### src/rtl/wallace_mac_8x8_pkg.sv
// Shared constants and carry-save helper for the pipelined 8x8 multiply-accumulate stage.
package wallace_mac_8x8_pkg;

   localparam int MUL_W     = 8;
   localparam int PROD_W    = 16;
   localparam int DEF_ACC_W = 24;
   localparam int DEF_LEN_W = 8;

   // One row pair produced by a 3:2 compressor layer of the multiplier tree
   typedef struct packed {
      logic [PROD_W-1:0] sum;
      logic [PROD_W-1:0] carry;
   } csa_t;

   // Bitwise full-adder across three rows; the carry row is already shifted to its weight
   function automatic csa_t csa(input logic [PROD_W-1:0] x,
                                input logic [PROD_W-1:0] y,
                                input logic [PROD_W-1:0] z);
      csa_t r;
      r.sum   = x ^ y ^ z;
      r.carry = ((x & y) | (x & z) | (y & z)) << 1;
      return r;
   endfunction

endpackage

### src/rtl/wallace_mac_8x8_product.sv
// Combinational unsigned 8x8 Wallace-tree multiplier: eight partial-product rows
// reduced to two by four carry-save layers, then one carry-propagate add.
module wallace_8x8_product
   import wallace_mac_8x8_pkg::*;
(
   input  logic [MUL_W-1:0]  a,
   input  logic [MUL_W-1:0]  b,
   output logic [PROD_W-1:0] p
);

   logic [PROD_W-1:0] pp [MUL_W];
   logic [PROD_W-1:0] row;
   csa_t              l1a;
   csa_t              l1b;
   csa_t              l2a;
   csa_t              l2b;
   csa_t              l3;
   csa_t              l4;

   // Generate each partial-product row aligned to its weight
   always_comb begin
      row = '0;
      for (int i = 0; i < MUL_W; i++) begin
         row            = '0;
         row[MUL_W-1:0] = {MUL_W{b[i]}} & a;
         pp[i]          = row << i;
      end
   end

   // Reduce 8 rows -> 6 -> 4 -> 3 -> 2; the product always fits in 16 bits so no carry is lost
   always_comb begin
      l1a = csa(pp[0], pp[1], pp[2]);
      l1b = csa(pp[3], pp[4], pp[5]);
      l2a = csa(l1a.sum, l1a.carry, l1b.sum);
      l2b = csa(l1b.carry, pp[6], pp[7]);
      l3  = csa(l2a.sum, l2a.carry, l2b.sum);
      l4  = csa(l3.sum, l3.carry, l2b.carry);
      p   = l4.sum + l4.carry;
   end

endmodule

### src/rtl/wallace_mac_8x8.sv
// Three-stage unsigned multiply-accumulate: operand register, product register,
// then a per-vector accumulator whose finished result is held on an output handshake.
module wallace_mac_8x8
   import wallace_mac_8x8_pkg::*;
#(
   parameter int ACC_W = DEF_ACC_W,
   parameter int LEN_W = DEF_LEN_W
) (
   input  logic               clk,
   input  logic               clrn,
   input  logic               in_valid,
   output logic               in_ready,
   input  logic [MUL_W-1:0]   a,
   input  logic [MUL_W-1:0]   b,
   input  logic               in_last,
   output logic               out_valid,
   input  logic               out_ready,
   output logic [ACC_W-1:0]   acc,
   output logic [LEN_W-1:0]   count,
   output logic               overflow
);

   logic              stall;

   logic              v1;
   logic              last1;
   logic [MUL_W-1:0]  a1;
   logic [MUL_W-1:0]  b1;
   logic [PROD_W-1:0] prod;

   logic              v2;
   logic              last2;
   logic [PROD_W-1:0] p2;

   logic [ACC_W-1:0]  sum;
   logic [LEN_W-1:0]  cnt;
   logic              ovf;

   logic [ACC_W:0]    wide_sum;
   logic [ACC_W-1:0]  nsum;
   logic              ncarry;
   logic [LEN_W-1:0]  ncnt;

   // A result waiting on the consumer freezes the whole pipeline
   always_comb begin
      stall    = out_valid && !out_ready;
      in_ready = !stall;
   end

   // Next accumulator value, its carry out, and the saturating beat count
   always_comb begin
      wide_sum = (ACC_W+1)'(sum) + (ACC_W+1)'(p2);
      nsum     = wide_sum[ACC_W-1:0];
      ncarry   = wide_sum[ACC_W];
      ncnt     = (cnt == '1) ? cnt : cnt + LEN_W'(1);
   end

   // Stage 1: capture the accepted operand pair in front of the multiplier
   always_ff @(posedge clk or negedge clrn) begin
      if (!clrn) begin
         v1    <= 1'b0;
         last1 <= 1'b0;
         a1    <= '0;
         b1    <= '0;
      end else if (!stall) begin
         v1 <= in_valid;
         if (in_valid) begin
            a1    <= a;
            b1    <= b;
            last1 <= in_last;
         end
      end
   end

   wallace_8x8_product u_product (
      .a (a1),
      .b (b1),
      .p (prod)
   );

   // Stage 2: register the product so the array never reaches the accumulator combinationally
   always_ff @(posedge clk or negedge clrn) begin
      if (!clrn) begin
         v2    <= 1'b0;
         last2 <= 1'b0;
         p2    <= '0;
      end else if (!stall) begin
         v2 <= v1;
         if (v1) begin
            p2    <= prod;
            last2 <= last1;
         end
      end
   end

   // Stage 3: running sum of the current vector, cleared when its last beat completes
   always_ff @(posedge clk or negedge clrn) begin
      if (!clrn) begin
         sum <= '0;
         cnt <= '0;
         ovf <= 1'b0;
      end else if (!stall && v2) begin
         if (last2) begin
            sum <= '0;
            cnt <= '0;
            ovf <= 1'b0;
         end else begin
            sum <= nsum;
            cnt <= ncnt;
            ovf <= ovf | ncarry;
         end
      end
   end

   // Output register: load a finished vector, else drop the result once it has been taken
   always_ff @(posedge clk or negedge clrn) begin
      if (!clrn) begin
         out_valid <= 1'b0;
         acc       <= '0;
         count     <= '0;
         overflow  <= 1'b0;
      end else if (!stall) begin
         if (v2 && last2) begin
            out_valid <= 1'b1;
            acc       <= nsum;
            count     <= ncnt;
            overflow  <= ovf | ncarry;
         end else if (out_valid) begin
            out_valid <= 1'b0;
         end
      end
   end

endmodule

### config.mk
export PLATFORM = ihp-sg13g2
export DESIGN_NAME = wallace_mac_8x8
export DESIGN_NICKNAME = d
export VERILOG_FILES = /design/src/rtl/wallace_mac_8x8_pkg.sv /design/src/rtl/wallace_mac_8x8_product.sv /design/src/rtl/wallace_mac_8x8.sv
export SDC_FILE = /design/constraint.sdc
export NUM_CORES = 1
export LEC_CHECK = 0
export BUFFER_PORTS_ARGS = -buffer_cell sg13g2_buf_2
export CELL_PAD_IN_SITES_DETAIL_PLACEMENT = 1
export CELL_PAD_IN_SITES_GLOBAL_PLACEMENT = 2
export CORE_MARGIN = 20
export CORE_UTILIZATION = 40
export CTS_BUF_LIST = sg13g2_buf_16
export DETAILED_ROUTE_END_ITERATION = 6
export PLACE_DENSITY = 0.89
export SKIP_CTS_REPAIR_TIMING = 1
export SLEW_MARGIN = 5
export SYNTH_ARGS = -nofsm -noshare
export SYNTH_HDL_FRONTEND = slang
export SYNTH_SLANG_ARGS = --single-unit
### constraint.sdc
create_clock -name clk -period 3.4 [get_ports clk]
set_input_delay 0.17 -clock clk [delete_from_list [all_inputs] [get_ports clk]]
set_output_delay 0.17 -clock clk [all_outputs]
set_load 0.02 [all_outputs]
### ihp-sg13g2_excerpts/config.mk
# Excerpt of ihp-sg13g2/config.mk
# The design's config.mk overrides what is set with ?=.
export DONT_USE_CELLS += \
sg13g2_lgcp_1 \
sg13g2_sighold \
sg13g2_slgcp_1 \
sg13g2_dfrbp_2
export MIN_ROUTING_LAYER    ?= Metal2
export MAX_ROUTING_LAYER    ?= Metal5
### ihp-sg13g2_excerpts/tech.lef
# Excerpt of ihp-sg13g2/lef/sg13g2_tech.lef
LAYER Metal2
  TYPE ROUTING ;
  DIRECTION VERTICAL ;
  PITCH 0.48 ;
  WIDTH 0.20 ;
END Metal2
LAYER Metal3
  TYPE ROUTING ;
  DIRECTION HORIZONTAL ;
  PITCH 0.42 ;
  WIDTH 0.20 ;
END Metal3
LAYER Metal4
  TYPE ROUTING ;
  DIRECTION VERTICAL ;
  PITCH 0.48 ;
  WIDTH 0.20 ;
END Metal4
LAYER Metal5
  TYPE ROUTING ;
  DIRECTION HORIZONTAL ;
  PITCH 0.42 ;
  WIDTH 0.20 ;
END Metal5
# Excerpt of ihp-sg13g2/lef/sg13g2_stdcell.lef
SITE CoreSite
  CLASS CORE ;
  SIZE 0.48 BY 3.78 ;
END CoreSite
### ihp-sg13g2_excerpts/setRC.tcl
# Excerpt of ihp-sg13g2/setRC.tcl
# kohm/um and pF/um, for estimates until the routed wires are extracted.
set_layer_rc -layer Metal2 -resistance 2.53519E-03 -capacitance 1.69121E-04
set_layer_rc -layer Metal3 -resistance 1.54329E-03 -capacitance 1.82832E-04
set_layer_rc -layer Metal4 -resistance 6.31424E-04 -capacitance 1.66454E-04
set_layer_rc -layer Metal5 -resistance 6.84051E-04 -capacitance 8.57431E-05
set_wire_rc -signal -resistance 2.07259E-03 -capacitance 1.73072E-04
set_wire_rc -clock -resistance 2.48603E-03 -capacitance 1.44812E-04
### ihp-sg13g2_excerpts/cells.lib
/* Parts of the Liberty data used for synthesis and timing (excerpt, values as in the source). It
   holds, for a selection of cell families, the type with the most instances after synthesis of the
   first run. It also covers part of the worst setup path after synthesis of the first run. Some of
   that path's arcs have their delay table, with only the index points near the path's slews and
   loads. Other cells, attributes and tables are omitted. */
/* ihp-sg13g2/lib/sg13g2_stdcell_typ_1p20V_25C.lib */
library (sg13g2_stdcell_typ_1p20V_25C) {
  delay_model : table_lookup;
  capacitive_load_unit (1,pf);
  leakage_power_unit : "1pW";
  time_unit : "1ns";
  voltage_unit : "1V";
  nom_temperature : 25;
  nom_voltage : 1.2;
  operating_conditions (sg13g2_stdcell_typ_1p20V_25C) {
    process : 1;
    temperature : 25;
    voltage : 1.2;
  }
  lu_table_template (TIMING_DELAY_7x7ds1) {
    variable_1 : input_net_transition;
    variable_2 : total_output_net_capacitance;
  }
  cell (sg13g2_buf_1) {
    area : 7.2576;
    cell_leakage_power : 110.317;
    pin (X) {
      direction : "output";
      function : "A";
    }
    pin (A) {
      direction : "input";
      capacitance : 0.00226339;
    }
  }
  cell (sg13g2_dfrbpq_1) {
    area : 48.9888;
    cell_leakage_power : 510.516;
    pin (Q) {
      direction : "output";
      function : "IQ";
      timing () {
        related_pin : "CLK";
        timing_sense : non_unate;
        timing_type : rising_edge;
        cell_rise (TIMING_DELAY_7x7ds1) {
          index_1 ("0.0186, 0.0966");
          index_2 ("0.001, 0.0234");
          values ( \
            "0.156312, 0.221556", \
            "0.193883, 0.259702" \
          );
        }
      }
    }
    pin (CLK) {
      direction : "input";
      capacitance : 0.00276968;
    }
    pin (D) {
      direction : "input";
      capacitance : 0.00141962;
    }
    pin (RESET_B) {
      direction : "input";
      capacitance : 0.00508666;
    }
    ff (IQ,IQN) {
      clear : "RESET_B'";
      clocked_on : "CLK";
      next_state : "D";
    }
  }
  cell (sg13g2_nand2_1) {
    area : 7.2576;
    cell_leakage_power : 81.2456;
    pin (Y) {
      direction : "output";
      function : "!(A*B)";
    }
    pin (A) {
      direction : "input";
      capacitance : 0.00288593;
    }
    pin (B) {
      direction : "input";
      capacitance : 0.00297812;
    }
  }
  cell (sg13g2_nand4_1) {
    area : 10.8864;
    pin (Y) {
      direction : "output";
      function : "!(A*B*C*D)";
      timing () {
        related_pin : "B";
        timing_sense : negative_unate;
        timing_type : combinational;
        cell_fall (TIMING_DELAY_7x7ds1) {
          index_1 ("0.0966, 0.174");
          index_2 ("0.001, 0.0234, 0.039");
          values ( \
            "0.0971045, 0.281225, 0.404159", \
            "0.115536, 0.311595, 0.435433" \
          );
        }
      }
    }
    pin (A) {
      direction : "input";
      capacitance : 0.00287103;
    }
    pin (B) {
      direction : "input";
      capacitance : 0.00301034;
    }
    pin (C) {
      direction : "input";
      capacitance : 0.00302907;
    }
    pin (D) {
      direction : "input";
      capacitance : 0.00299934;
    }
  }
  cell (sg13g2_o21ai_1) {
    area : 9.072;
    cell_leakage_power : 126.64;
    pin (Y) {
      direction : "output";
      function : "!((A1+A2)*B1)";
      timing () {
        related_pin : "A2";
        timing_sense : negative_unate;
        timing_type : combinational;
        cell_rise (TIMING_DELAY_7x7ds1) {
          index_1 ("0.0186, 0.0966, 0.174");
          index_2 ("0.001, 0.0234");
          values ( \
            "0.0584838, 0.216364", \
            "0.0878974, 0.251992", \
            "0.108542, 0.286795" \
          );
        }
      }
    }
    pin (A1) {
      direction : "input";
      capacitance : 0.00337155;
    }
    pin (A2) {
      direction : "input";
      capacitance : 0.0033406;
    }
    pin (B1) {
      direction : "input";
      capacitance : 0.00320963;
    }
  }
  cell (sg13g2_xnor2_1) {
    area : 14.5152;
    cell_leakage_power : 194.767;
    pin (Y) {
      direction : "output";
      function : "!(A^B)";
    }
    pin (A) {
      direction : "input";
      capacitance : 0.00562179;
    }
    pin (B) {
      direction : "input";
      capacitance : 0.00508831;
    }
  }
  cell (sg13g2_xor2_1) {
    area : 14.5152;
    pin (X) {
      direction : "output";
      function : "(A^B)";
      timing () {
        related_pin : "B";
        timing_sense : non_unate;
        timing_type : combinational;
        cell_fall (TIMING_DELAY_7x7ds1) {
          index_1 ("0.0966, 0.174, 0.3294");
          index_2 ("0.001, 0.0234");
          values ( \
            "0.0684126, 0.17613", \
            "0.0867431, 0.213214", \
            "0.112062, 0.271723" \
          );
        }
      }
    }
    pin (A) {
      direction : "input";
      capacitance : 0.00574527;
    }
    pin (B) {
      direction : "input";
      capacitance : 0.00513561;
    }
  }
}
== Use of the excerpt's cells after synthesis of the first run ==
{| class="wikitable"
|+ Instances and area
! cell !! count !! area (um^2)
|-
| nand2_1 || 152 || 1103.2
|-
| o21ai_1 || 143 || 1297.3
|-
| dfrbpq_1 || 103 || 5045.8
|-
| xnor2_1 || 92 || 1335.4
|-
| buf_1 || 57 || 413.7
|-
| xor2_1 || 35 || 508.0
|-
| nand4_1 || 13 || 141.5
|-
| other types (25) || 397 || 4108.3
|-
| total || 992 || 13953.2
|}

== Worst setup path after synthesis of the first run, arc by arc ==
OpenSTA, ideal clock, no wires.

* Kind: flip-flop to flip-flop
* Clock arrival at the launching flip-flop: 0.0000 ns

{| class="wikitable"
|+ Arc by arc
! cell !! pins !! edge in and out !! slew at the input (ns) !! fanout !! output load (pF) !! arc delay (ns)
|-
| dfrbpq_1 || CLK->Q || rise->rise || 0.0000 || 1 || 0.0087 || 0.1698
|-
| buf_8 || A->X || rise->rise || 0.0467 || 10 || 0.0314 || 0.0814
|-
| nand2_2 || B->Y || rise->fall || 0.0302 || 4 || 0.0135 || 0.0648
|-
| xor2_1 || A->X || fall->rise || 0.0543 || 2 || 0.0103 || 0.1276
|-
| xor2_1 || B->X || rise->rise || 0.1143 || 4 || 0.0148 || 0.1916
|-
| xnor2_1 || A->Y || rise->rise || 0.1516 || 3 || 0.0154 || 0.1870
|-
| xor2_1 || B->X || rise->fall || 0.1636 || 3 || 0.0112 || 0.1406
|-
| and3_2 || A->X || fall->fall || 0.1061 || 3 || 0.0089 || 0.1269
|-
| nor3_1 || A->Y || fall->rise || 0.0322 || 1 || 0.0035 || 0.1031
|-
| o21ai_1 || A1->Y || rise->fall || 0.0931 || 1 || 0.0036 || 0.0837
|-
| buf_4 || A->X || fall->fall || 0.0484 || 5 || 0.0173 || 0.0881
|-
| a221oi_1 || B1->Y || fall->rise || 0.0292 || 1 || 0.0030 || 0.1166
|-
| nor4_1 || A->Y || rise->fall || 0.1080 || 1 || 0.0036 || 0.0751
|-
| buf_4 || A->X || fall->fall || 0.0486 || 9 || 0.0294 || 0.0966
|-
| o21ai_1 || A2->Y || fall->rise || 0.0379 || 2 || 0.0062 || 0.1028
|-
| nand4_1 || B->Y || rise->fall || 0.1018 || 1 || 0.0030 || 0.1145
|-
| a221oi_1 || B2->Y || fall->rise || 0.0796 || 4 || 0.0153 || 0.2579
|-
| nand2_1 || B->Y || rise->fall || 0.2579 || 1 || 0.0050 || 0.1089
|-
| mux2_1 || S->X || fall->fall || 0.0696 || 1 || 0.0032 || 0.1345
|-
| o21ai_1 || A2->Y || fall->rise || 0.0363 || 1 || 0.0014 || 0.0681
|}

* Arrival: 2.4398 ns
* Data required time: 3.2717 ns
* Path slack: 0.8319 ns

==> out/qor.txt, run 1 <==
Detail Route Antenna Nets - 0
Largest net degree at the start of global routing - 17
Maximum vdd drop - 26.2 mV
Clk Latency, worst-skew pair - 0.24 ns
First-pass GRT wire length - 43.5 mm
Initial antenna violation count - 0
Vias in the first global route - 7,067
Pins over their fanout limit - 1
Clock slew seen by the registers of the worst setup and hold paths - 0.03 ns
HP Class - in2reg
Final setup vio count - 0
Commonest non-fill, non-tap cell in the layout - nand2_1
DRT Pass-1 Iters - 4
Clock Power Share - 0.148
Syn Area/Cell - 14.1 um^2
Clock sink count - 103
Finished Core Util - 0.447
Psw - 2.87 mW
Routed wire length - 26.2 mm
Slew @ Worst Pin - 0.336 ns
Leakage dissipation - 1140 nW
GRT Overall Usage - 0.0694
CTS H-tree depth - 4
RSZ-0062 raised after global routing - false
Register area - 0.00505 mm^2
Violated checks - fanout limit
Nets - 1,090
Via Count - 6,646
DR vias/cell - 6.18
Total power - 7.46 mW
Starting DRT DRC Count - 255
Metal2 WL - 15.1 mm
Hold Fails Final Rpt - 0
Worst Path Arrival - 3.20 ns
Switching Fraction - 0.384
Cells after synthesis - 992
Root buf cell - buf_16
Metal3 WL - 10.9 mm
Starting Density - 0.413
Share of layout cells above drive strength 1 - 0.0799
Number of port buffers - 55
Tapcells - 0
Multi-input gate area - 0.00788 mm^2
WHS - 0.147 ns
Worst reg2reg setup slack - 0.31 ns
Metal4 Routed Length - 203 um
Clk buf depth - 2
Yosys warning total - 1
Mapped Nets - 1,013
GPL Wtd Cong - 0.484
Mapped cell area - 0.0140 mm^2
Combinational share of power - 0.523
Cts bufs inserted - 17
Post-synthesis sequential area ratio - 0.362
CP max FO - 8
Core Region - 0.0338 mm^2
Max Clock Skew - 0.0362 ns
Die height - 227 um
Max-cap violations - 0
Crit share post-route - 0.908
Yosys reg bits - 103
Crit path required time - 3.51 ns
Fmax - 324 MHz
Overflow after GRT - 0
Area growth syn-to-layout - 8.14%
FP Rows - 48
DR WL/cell - 24.4 um
Final slew viol count - 0
CP endpoint kind - register
Pwr/cell area - 494 mW/mm^2
Die Width - 227 um
Antenna cells - 0
Die area - 0.0514 mm^2
P_int - 4.59 mW
Fin crit period - 3.09 ns
CP Launch Type - register
Status - complete, but fails checks
Setup_tns - 0 ns
Sequential share of power - 0.328
Count of cell types in the netlist - 32
Worst rel slew slack - 0.866
DRC Markers - 0
Fillers - 2,452
Num ports - 56
Crit Path Category - reg2reg
Hpwl dp - 20.7 mm
Most frequent cells in the layout - nand2_1 (152), o21ai_1 (143), dfrbpq_1 (103)
CTS tree - built
[state kept, by name, indices dropped and copies added (netlist names)]
name and cells:
cnt 8, count 8, v2 1, b1 8
v1 1, p2 16, ovf 1, sum 24
a1 8, last1 1, out_valid 1, overflow 1
acc 24, last2 1
[cell usage after synthesis]
| cell type | n | share of area |
|---|---|---|
| a22oi_1 | 35 | 0.027 |
| buf_8 | 9 | 0.015 |
| nand4_1 | 13 | 0.010 |
| nand2_2 | 3 | 0.0023 |
| a221oi_1 | 11 | 0.011 |
| a21o_1 | 29 | 0.026 |
| nor3_1 | 11 | 0.0072 |
| buf_4 | 8 | 0.0083 |
| buf_1 | 57 | 0.030 |
| a21oi_1 | 56 | 0.036 |
| nand2_1 | 152 | 0.079 |
| nand3_1 | 17 | 0.011 |
| nor2b_1 | 8 | 0.0052 |
| mux2_1 | 28 | 0.036 |
| nor2_1 | 53 | 0.028 |
| nand2b_1 | 14 | 0.0091 |
| or3_1 | 6 | 0.0055 |
| nor2_2 | 1 | 0.00078 |
| dfrbpq_1 | 103 | 0.36 |
| o21ai_1 | 143 | 0.093 |
| and3_1 | 6 | 0.0055 |
| xnor2_1 | 92 | 0.096 |
| inv_1 | 41 | 0.016 |
| a21oi_2 | 2 | 0.0021 |
| and2_1 | 23 | 0.015 |
| and3_2 | 1 | 0.00091 |
| and4_1 | 1 | 0.0010 |
| nand3b_1 | 5 | 0.0046 |
| buf_2 | 7 | 0.0046 |
| nor4_1 | 4 | 0.0031 |
| xor2_1 | 35 | 0.036 |
| or2_1 | 18 | 0.012 |
[per-layer routing]
metal | up-vias | track usage | share of wire
Metal5 | - | 0 | 0
Metal4 | 0 | 0 | 0.0077
Metal3 | 55 | 0.105 | 0.42
Metal2 | 3006 | 0.180 | 0.58
Metal1 | 3585 | - | -
[cells by family after synthesis]
logic type | Yosys count | synth area share
DFF | 103 | 0.362
muxes | 28 | 0.0364
xor gates and xnor gates | 127 | 0.132
buffers and inverters | 122 | 0.0737
AOI/OAI and AO/OA | 276 | 0.197
and+or+nand+nor | 336 | 0.200
[path summary, 6_finish.rpt]
| check | cells past startpoint | endpoint | startpoint |
|---|---|---|---|
| max in group asynchronous | 5 | sum[19] | clrn |
| worst min register to register | 2 | acc[18] | acc[18] |
| worst min-delay path | 2 | a1[2] | a[2] |
| worst max-delay path | 20 | p2[15] | a1[2] |
| min in group asynchronous | 1 | acc[4] | clrn |
| worst max register to register | 20 | p2[15] | a1[2] |
[stage by stage]
stage	cells	instance area [um^2]	setup slack (ns)
after floorplan	992	14000	0.832
after global routing	1076	15100	0.0340
after CTS	1073	15100	0.195
after detailed placement	1047	14200	0.194
after global placement	1047	14200	0.342
final	1076	15100	0.311
[power by group through the flow]
stage / clock [mW] / combinational (mW) / sequential [mW]
after floorplan: 0 / 3.18 / 2.41
after global placement: 0 / 3.77 / 2.46
after detailed placement: 0 / 3.89 / 2.47
after CTS: 1.13 / 3.91 / 2.45
after global routing: 1.18 / 4.40 / 2.49
final: 1.11 / 3.90 / 2.45
[critical path: stages (launching register included)]
cell,delay (ns)
dfrbpq_1,0.22
buf_2,0.15
buf_2,0.11
nand2_1,0.09
xor2_1,0.13
xnor2_1,0.15
xor2_1,0.15
xnor2_1,0.16
xor2_1,0.21
a21o_1,0.17
nand2_1,0.14
a221oi_1,0.12
nor4_1,0.08
buf_1,0.12
buf_1,0.13
o21ai_1,0.13
nand4_1,0.13
a221oi_1,0.26
a221oi_1,0.15
o21ai_1,0.12
a22oi_1,0.07
[layout make-up]
class	count	area share
flip-flops and latches	103	0.334
repair buffers	139	0.0743
clock inverters	9	0.00325
multi-input cells	767	0.522
inverters	41	0.0148
clock buffers	17	0.0511
Power figures use the tool's default switching activity.
==> run 2, diff against run 1 <==
Clock period 3.4 ns to 2.9 ns, I/O delays scaled along.
==> out/qor.txt, run 2 (synthesis gave the netlist of run 1 again) <==
Tapcells - 0 (unchanged)
Worst reg2reg setup slack - -0.11 ns (-0.42 ns)
FP Rows - 48 (unchanged)
CP max FO - 7 (-1)
Root buf cell - buf_16
Critical path endpoint - p2[14]
Routed wire length - 28.6 mm (+9.3%)
DR WL/cell - 24.4 um (about the same)
Hpwl dp - 21.1 mm (+2.2%)
Via Count - 7,213 (+8.5%)
Detail Route Antenna Nets - 0 (unchanged)
Number of port buffers - 55 (unchanged)
Post-Layout Cell Count - 1,176 (+9.3%)
CP max-delay cell - dfrbpq_2
Sequential share of power - 0.307 (-0.021)
Die height - 227 um (unchanged)
Starting Density - 0.413 (unchanged)
Biggest registers after layout - acc (24), sum (24), p2 (16)
Clk Latency, worst-skew pair - 0.23 ns (about the same)
Final slew viol count - 0 (unchanged)
Maximum vdd drop - 19.6 mV (-25%)
GRT Overall Usage - 0.0702 (+0.000808)
Placed Cells - 1,071 (+2.3%)
DRT Pass-1 Iters - 4 (unchanged)
Reg2reg end - p2[14]
Crit path required time - 3.01 ns (-0.50 ns)
Hold Fails Final Rpt - 0 (unchanged)
Worst rel slew slack - 0.840 (-0.0254)
CTS H-tree depth - 4 (unchanged)
Final WS setup - -0.110 ns (-0.421 ns)
Nets - 1,190 (+9.2%)
Psw - 3.63 mW (+27%)
HP Class - in2reg
Final setup vio count - 3 (+3)
First-pass GRT wire length - 44.1 mm (+1.5%)
Finished Core Util - 0.478 (+0.0313)
Core Region - 0.0338 mm^2 (unchanged)
Pins over their fanout limit - 1 (unchanged)
RSZ-0062 raised after global routing - true
Crit share post-route - 1.04 (+0.129)
Area growth syn-to-layout - 15.7%
Critical path startpoint - a1[4]
DR vias/cell - 6.13 (-0.70%)
Initial antenna violation count - 0 (unchanged)
Commonest non-fill, non-tap cell in the layout - buf_1
Leakage dissipation - 1070 nW (-5.8%)
Largest net degree at the start of global routing - 17 (unchanged)
Slew @ Worst Pin - 0.400 ns (+0.0638 ns)
Max-cap violations - 0 (unchanged)
Combinational share of power - 0.555 (+0.032)
CTS tree - built
DP Area - 0.0145 mm^2 (+1.5%)
DRC Markers - 0 (unchanged)
Reg-to-reg startpoint - a1[4]
Die Width - 227 um (unchanged)
Worst Path Arrival - 3.12 ns (-0.08 ns)
Crit-path most repeated cell - buf_1
Fin crit period - 3.01 ns (-0.0790 ns)
Switching Fraction - 0.386 (+0.00127)
Max stage delay on crit path - 0.22 ns (-0.04 ns)
Status - complete, but fails checks
Pwr/cell area - 583 mW/mm^2 (+18%)
Share of layout cells above drive strength 1 - 0.122 (+0.0417)
Fillers - 2,427 (-1.0%)
Fmax - 332 MHz (+2.6%)
CP top delay family - buffers and inverters
CP endpoint kind - register
Stages on worst setup path - 29 (+45%)
Clock slew seen by the registers of the worst setup and hold paths - 0.03 ns (about the same)
Max Clock Skew - 0.0284 ns (-0.00783 ns)
P_int - 5.79 mW (+26%)
Crit Path Category - reg2reg
GPL Wtd Cong - 0.485 (+0.14%)
Reg2Reg Depth - 29 (+45%)
Pre-CTS WS - -0.0912 ns (-0.285 ns)
Violated checks - fanout limit, setup timing
Vias in the first global route - 7,235 (+2.4%)
Die area - 0.0514 mm^2 (unchanged)
Total power - 9.42 mW (+26%)
Cts bufs inserted - 17 (unchanged)
Num ports - 56 (unchanged)
Final Cell Area - 0.0161 mm^2 (+7.0%)
Most frequent cells in the layout - buf_1 (150), o21ai_1 (143), nand2_1 (137)
Clock sink count - 103 (unchanged)
CP Launch Type - register
Clock Power Share - 0.139 (-0.009)
Starting DRT DRC Count - 332 (+30%)
Overflow after GRT - 0 (unchanged)
Antenna cells - 0 (unchanged)
Clk buf depth - 2 (unchanged)
Buf/Inv on CP - 15 (+11)
run 2: changes by cell type in the layout (fill, tap and decap cells not counted), moves of 5 or more:
cell / previous run / this run
buf_2: 62 / 73
dfrbpq_2: 0 / 12
nand2_2: 3 / 18
buf_4: 0 / 5
buf_8: 0 / 10
dfrbpq_1: 103 / 91
buf_1: 77 / 150
nand2_1: 152 / 137
run 2: how the worst min path moves through the flow:
stage / cells past startpoint / start / end / slack, ns
finish: 2 / b[3] / b1[3] / 0.13
global route: 2 / b[3] / b1[3] / 0.11
CTS: 2 / b[6] / b1[6] / 0.09
detailed placement: 2 / acc[3] / acc[3] / 0.28
global placement: 2 / ovf / ovf / 0.27
floorplan: 0 / clrn / a1[0] / 0.24
run 2: layout make-up:
| cell class | count | area (um^2) | area share |
|---|---|---|---|
| inverter | 41 | 223 | 0.0138 |
| multi-input combinational | 767 | 7960 | 0.493 |
| timing repair buffer | 239 | 2080 | 0.129 |
| sequential | 103 | 5070 | 0.314 |
| clock buffer | 17 | 771 | 0.0478 |
| clock inverter | 9 | 49.0 | 0.00303 |
run 2: worst register-to-register path: cells and delay by family, from the launching register on:
kind | cells | stage delay, ns
mux | 1 | 0.12
simple gates | 6 | 0.61
compound gates | 6 | 0.62
buf+inv | 15 | 1.21
xor+xnor | 1 | 0.13
flops | 1 | 0.22
run 2: metrics by stage:
step           TNS [ns]  hold slack [ns]
2_1_floorplan         0            0.242
3_3_place_gp   -0.00114            0.272
3_5_place_dp     -0.382            0.278
4_1_cts          -0.412           0.0920
5_1_grt           -1.02            0.106
6_report         -0.203            0.126
run 2: power by group through the flow:
stage | Clock, mW | Sequential [mW] | Combinational, mW
2_1_floorplan | 0 | 2.82 | 3.73
3_3_place_gp | 0 | 2.88 | 4.52
4_1_cts | 1.34 | 2.88 | 4.69
5_1_grt | 1.40 | 2.94 | 5.80
6_report | 1.31 | 2.89 | 5.22
3_5_place_dp | 0 | 2.89 | 4.67
run 2: metal layers:
metal,track usage,routed length [um],part of all wire,vias to the layer above
Metal1,-,-,-,3796
Metal2,0.181,16500,0.58,3323
Metal3,0.108,11600,0.41,94
Metal4,0,517,0.018,0
Metal5,0,0,0,-
==> run 3, diff against run 2 <==
Settings changed: ABC_AREA from default to 1, CORE_UTILIZATION 40 to 39, PLACE_DENSITY 0.89 to 0.9.
==> out/qor.txt, run 3 <==
Max Clock Skew - 0.00448 ns (-0.0239 ns)
Multi-input gate area - 0.00659 mm^2 (-17%)
Crit-path most repeated cell - nand2_1
Crit path required time - 3.00 ns (about the same)
Yosys reg bits - 103 (unchanged)
Vias in the first global route - 6,430 (-11%)
FP Rows - 47 (-2.1%)
CP endpoint kind - register
Pins over their fanout limit - 1 (unchanged)
Initial antenna violation count - 0 (unchanged)
Mux share of post-synthesis cell area - 0.0312 (-0.00520)
Area growth syn-to-layout - 9.29%
Clock slew seen by the registers of the worst setup and hold paths - 0.03 ns (about the same)
Register area - 0.00505 mm^2 (-0.43%)
Fillers - 2,369 (-2.4%)
Core Region - 0.0321 mm^2 (-5.1%)
Post-Layout Cell Count - 1,059 (-9.9%)
HP Class - in2reg
Syn Area/Cell - 13.3 um^2 (-5.5%)
Biggest registers after layout - acc (24), sum (24), p2 (16)
Setup_tns - 0 ns (+0.203 ns)
Worst Path Arrival - 2.58 ns (-0.54 ns)
Grt Metal3 use - 0.104 (-0.00375)
GRT Overall Usage - 0.0681 (-0.00210)
Worst rel slew slack - 0.858 (+0.0178)
Hpwl dp - 19.7 mm (-6.7%)
Mapped cell area - 0.0128 mm^2 (-8.3%)
Simple logic cell fraction of the synthesized area - 0.315 (+0.116)
Nets - 1,073 (-9.8%)
CP max-delay cell - dfrbpq_1
DRT Pass-1 Iters - 4 (unchanged)
Metal2 Use GR - 0.176 (-0.00465)
DRC Markers - 0 (unchanged)
Metal4 usage in global routing - 0 (unchanged)
Clk Latency, worst-skew pair - 0.22 ns (about the same)
Cts bufs inserted - 17 (unchanged)
CP top delay family - simple AND/OR/NAND/NOR gates
Violated checks - fanout limit
Crit Path Category - reg2reg
Largest net degree at the start of global routing - 17 (unchanged)
GPL Wtd Cong - 0.461 (-4.9%)
Fin crit period - 2.48 ns (-0.526 ns)
CP max FO - 7 (unchanged)
Status - complete, but fails checks
Fmax - 403 MHz (+21%)
Final setup vio count - 0 (-3)
Clk buf depth - 2 (unchanged)
Most frequent cells in the layout - nand2_1 (238), inv_1 (119), dfrbpq_1 (103)
Yosys warning total - 1 (unchanged)
Cells after synthesis - 962 (-3.0%)
Buf/Inv on CP - 1 (-14)
Die Width - 221 um (-2.5%)
Mapped Nets - 983 (-3.0%)
Post-synth top area cell - dfrbpq_1
Max stage delay on crit path - 0.28 ns (+0.06 ns)
Root buf cell - buf_16
Antenna cells - 0 (unchanged)
Count of cell types in the netlist - 32 (unchanged)
Num ports - 56 (unchanged)
Max-cap violations - 0 (unchanged)
Overflow after GRT - 0 (unchanged)
Synth top area share - 0.394 (+0.0328)
DR WL/cell - 22.7 um (-6.9%)
Finished Core Util - 0.436 (-0.0418)
Final slew viol count - 0 (unchanged)
Die height - 221 um (-2.5%)
Cell with the most instances after synthesis - nand2_1
Number of port buffers - 55 (unchanged)
Synth top area cells - dfrbpq_1 (39%), nand2_1 (14%), xnor2_1 (4.9%)
Commonest non-fill, non-tap cell in the layout - nand2_1
Slew @ Worst Pin - 0.356 ns (-0.0446 ns)
Largest family of logic cells by synthesized area - simple AND/OR/NAND/NOR gates
RSZ-0062 raised after global routing - false
Top_reg_cell synth - dfrbpq_1
Top cells by count, synth - nand2_1 (238), inv_1 (110), dfrbpq_1 (103), nor2_1 (74), nand3_1 (66)
Xor/xnor share of the synthesized area - 0.0794 (-0.0527)
CTS tree - built
Post-synthesis compound-gate area fraction - 0.0889 (-0.108)
Share of layout cells above drive strength 1 - 0.121 (-0.000730)
Starting DRT DRC Count - 225 (-32%)
Die area - 0.0489 mm^2 (-4.9%)
Placed Cells - 1,033 (-3.5%)
Detail Route Antenna Nets - 0 (unchanged)
Starting Density - 0.399 (-0.0140)
Hold Fails Final Rpt - 0 (unchanged)
CTS H-tree depth - 4 (unchanged)
Clock sink count - 103 (unchanged)
Crit share post-route - 0.857 (-0.181)
Post-synthesis sequential area ratio - 0.394 (+0.0328)
CP Launch Type - register
GRT Max-Usage Layer - Metal2
Tapcells - 0 (unchanged)
Routed wire length - 24.0 mm (-16%)
Via Count - 5,955 (-17%)
DR vias/cell - 5.62 (-8.3%)
First-pass GRT wire length - 39.8 mm (-9.8%)
==> run 3: final cells by class <==
cell class | count | share of cell area
clock buffer | 17 | 0.0552
timing repair buffer | 106 | 0.0622
sequential | 103 | 0.361
multi-input combinational | 708 | 0.471
clock inverter | 9 | 0.00350
inverter | 116 | 0.0470
==> run 3: through the flow <==
stage / hold slack (ns) / setup slack [ns] / instance area (um^2)
floorplan: 0.242 / 0.901 / 12800
global placement: 0.281 / 0.452 / 13200
detailed placement: 0.287 / 0.439 / 13200
CTS: 0.0893 / 0.419 / 14000
global route: 0.0950 / 0.0589 / 14000
finish: 0.107 / 0.416 / 14000
==> run 3: layer usage <==
| metal | up-vias | wire length, um |
|---|---|---|
| Metal5 | - | 0 |
| Metal4 | 0 | 249 |
| Metal3 | 31 | 10100 |
| Metal2 | 2633 | 13700 |
| Metal1 | 3291 | - |
==> run 3: cells by family after synthesis <==
family | Yosys count
muxes | 22
AOI/OAI and AO/OA | 123
and+or+nand+nor | 493
buffers and inverters | 151
DFF | 103
xor gates and xnor gates | 70
==> run 3: worst paths after layout <==
kind	slack, ns	endpoint	startpoint	depth (start not counted)
max	0.42	p2[13]	a1[4]	26
min	0.11	a1[6]	a[6]	3
max reg2reg	0.42	p2[13]	a1[4]	26
min reg2reg	0.29	acc[19]	acc[19]	2
max in group asynchronous	2.00	sum[5]	clrn	4
min in group asynchronous	0.18	count[2]	clrn	1
==> run 3: tightest hold or removal path, delay by kind of cell <==
kind / cells / cell delay (ns)
buffers and inverters: 1 / 0.05
AND/OR/NAND/NOR: 1 / 0.03
AO/OA/AOI/OAI: 1 / 0.03
Power of run 3 is left out: the tool's default activity adds up to more than one toggle a clock period on the data nets, which glitch-free logic cannot reach.
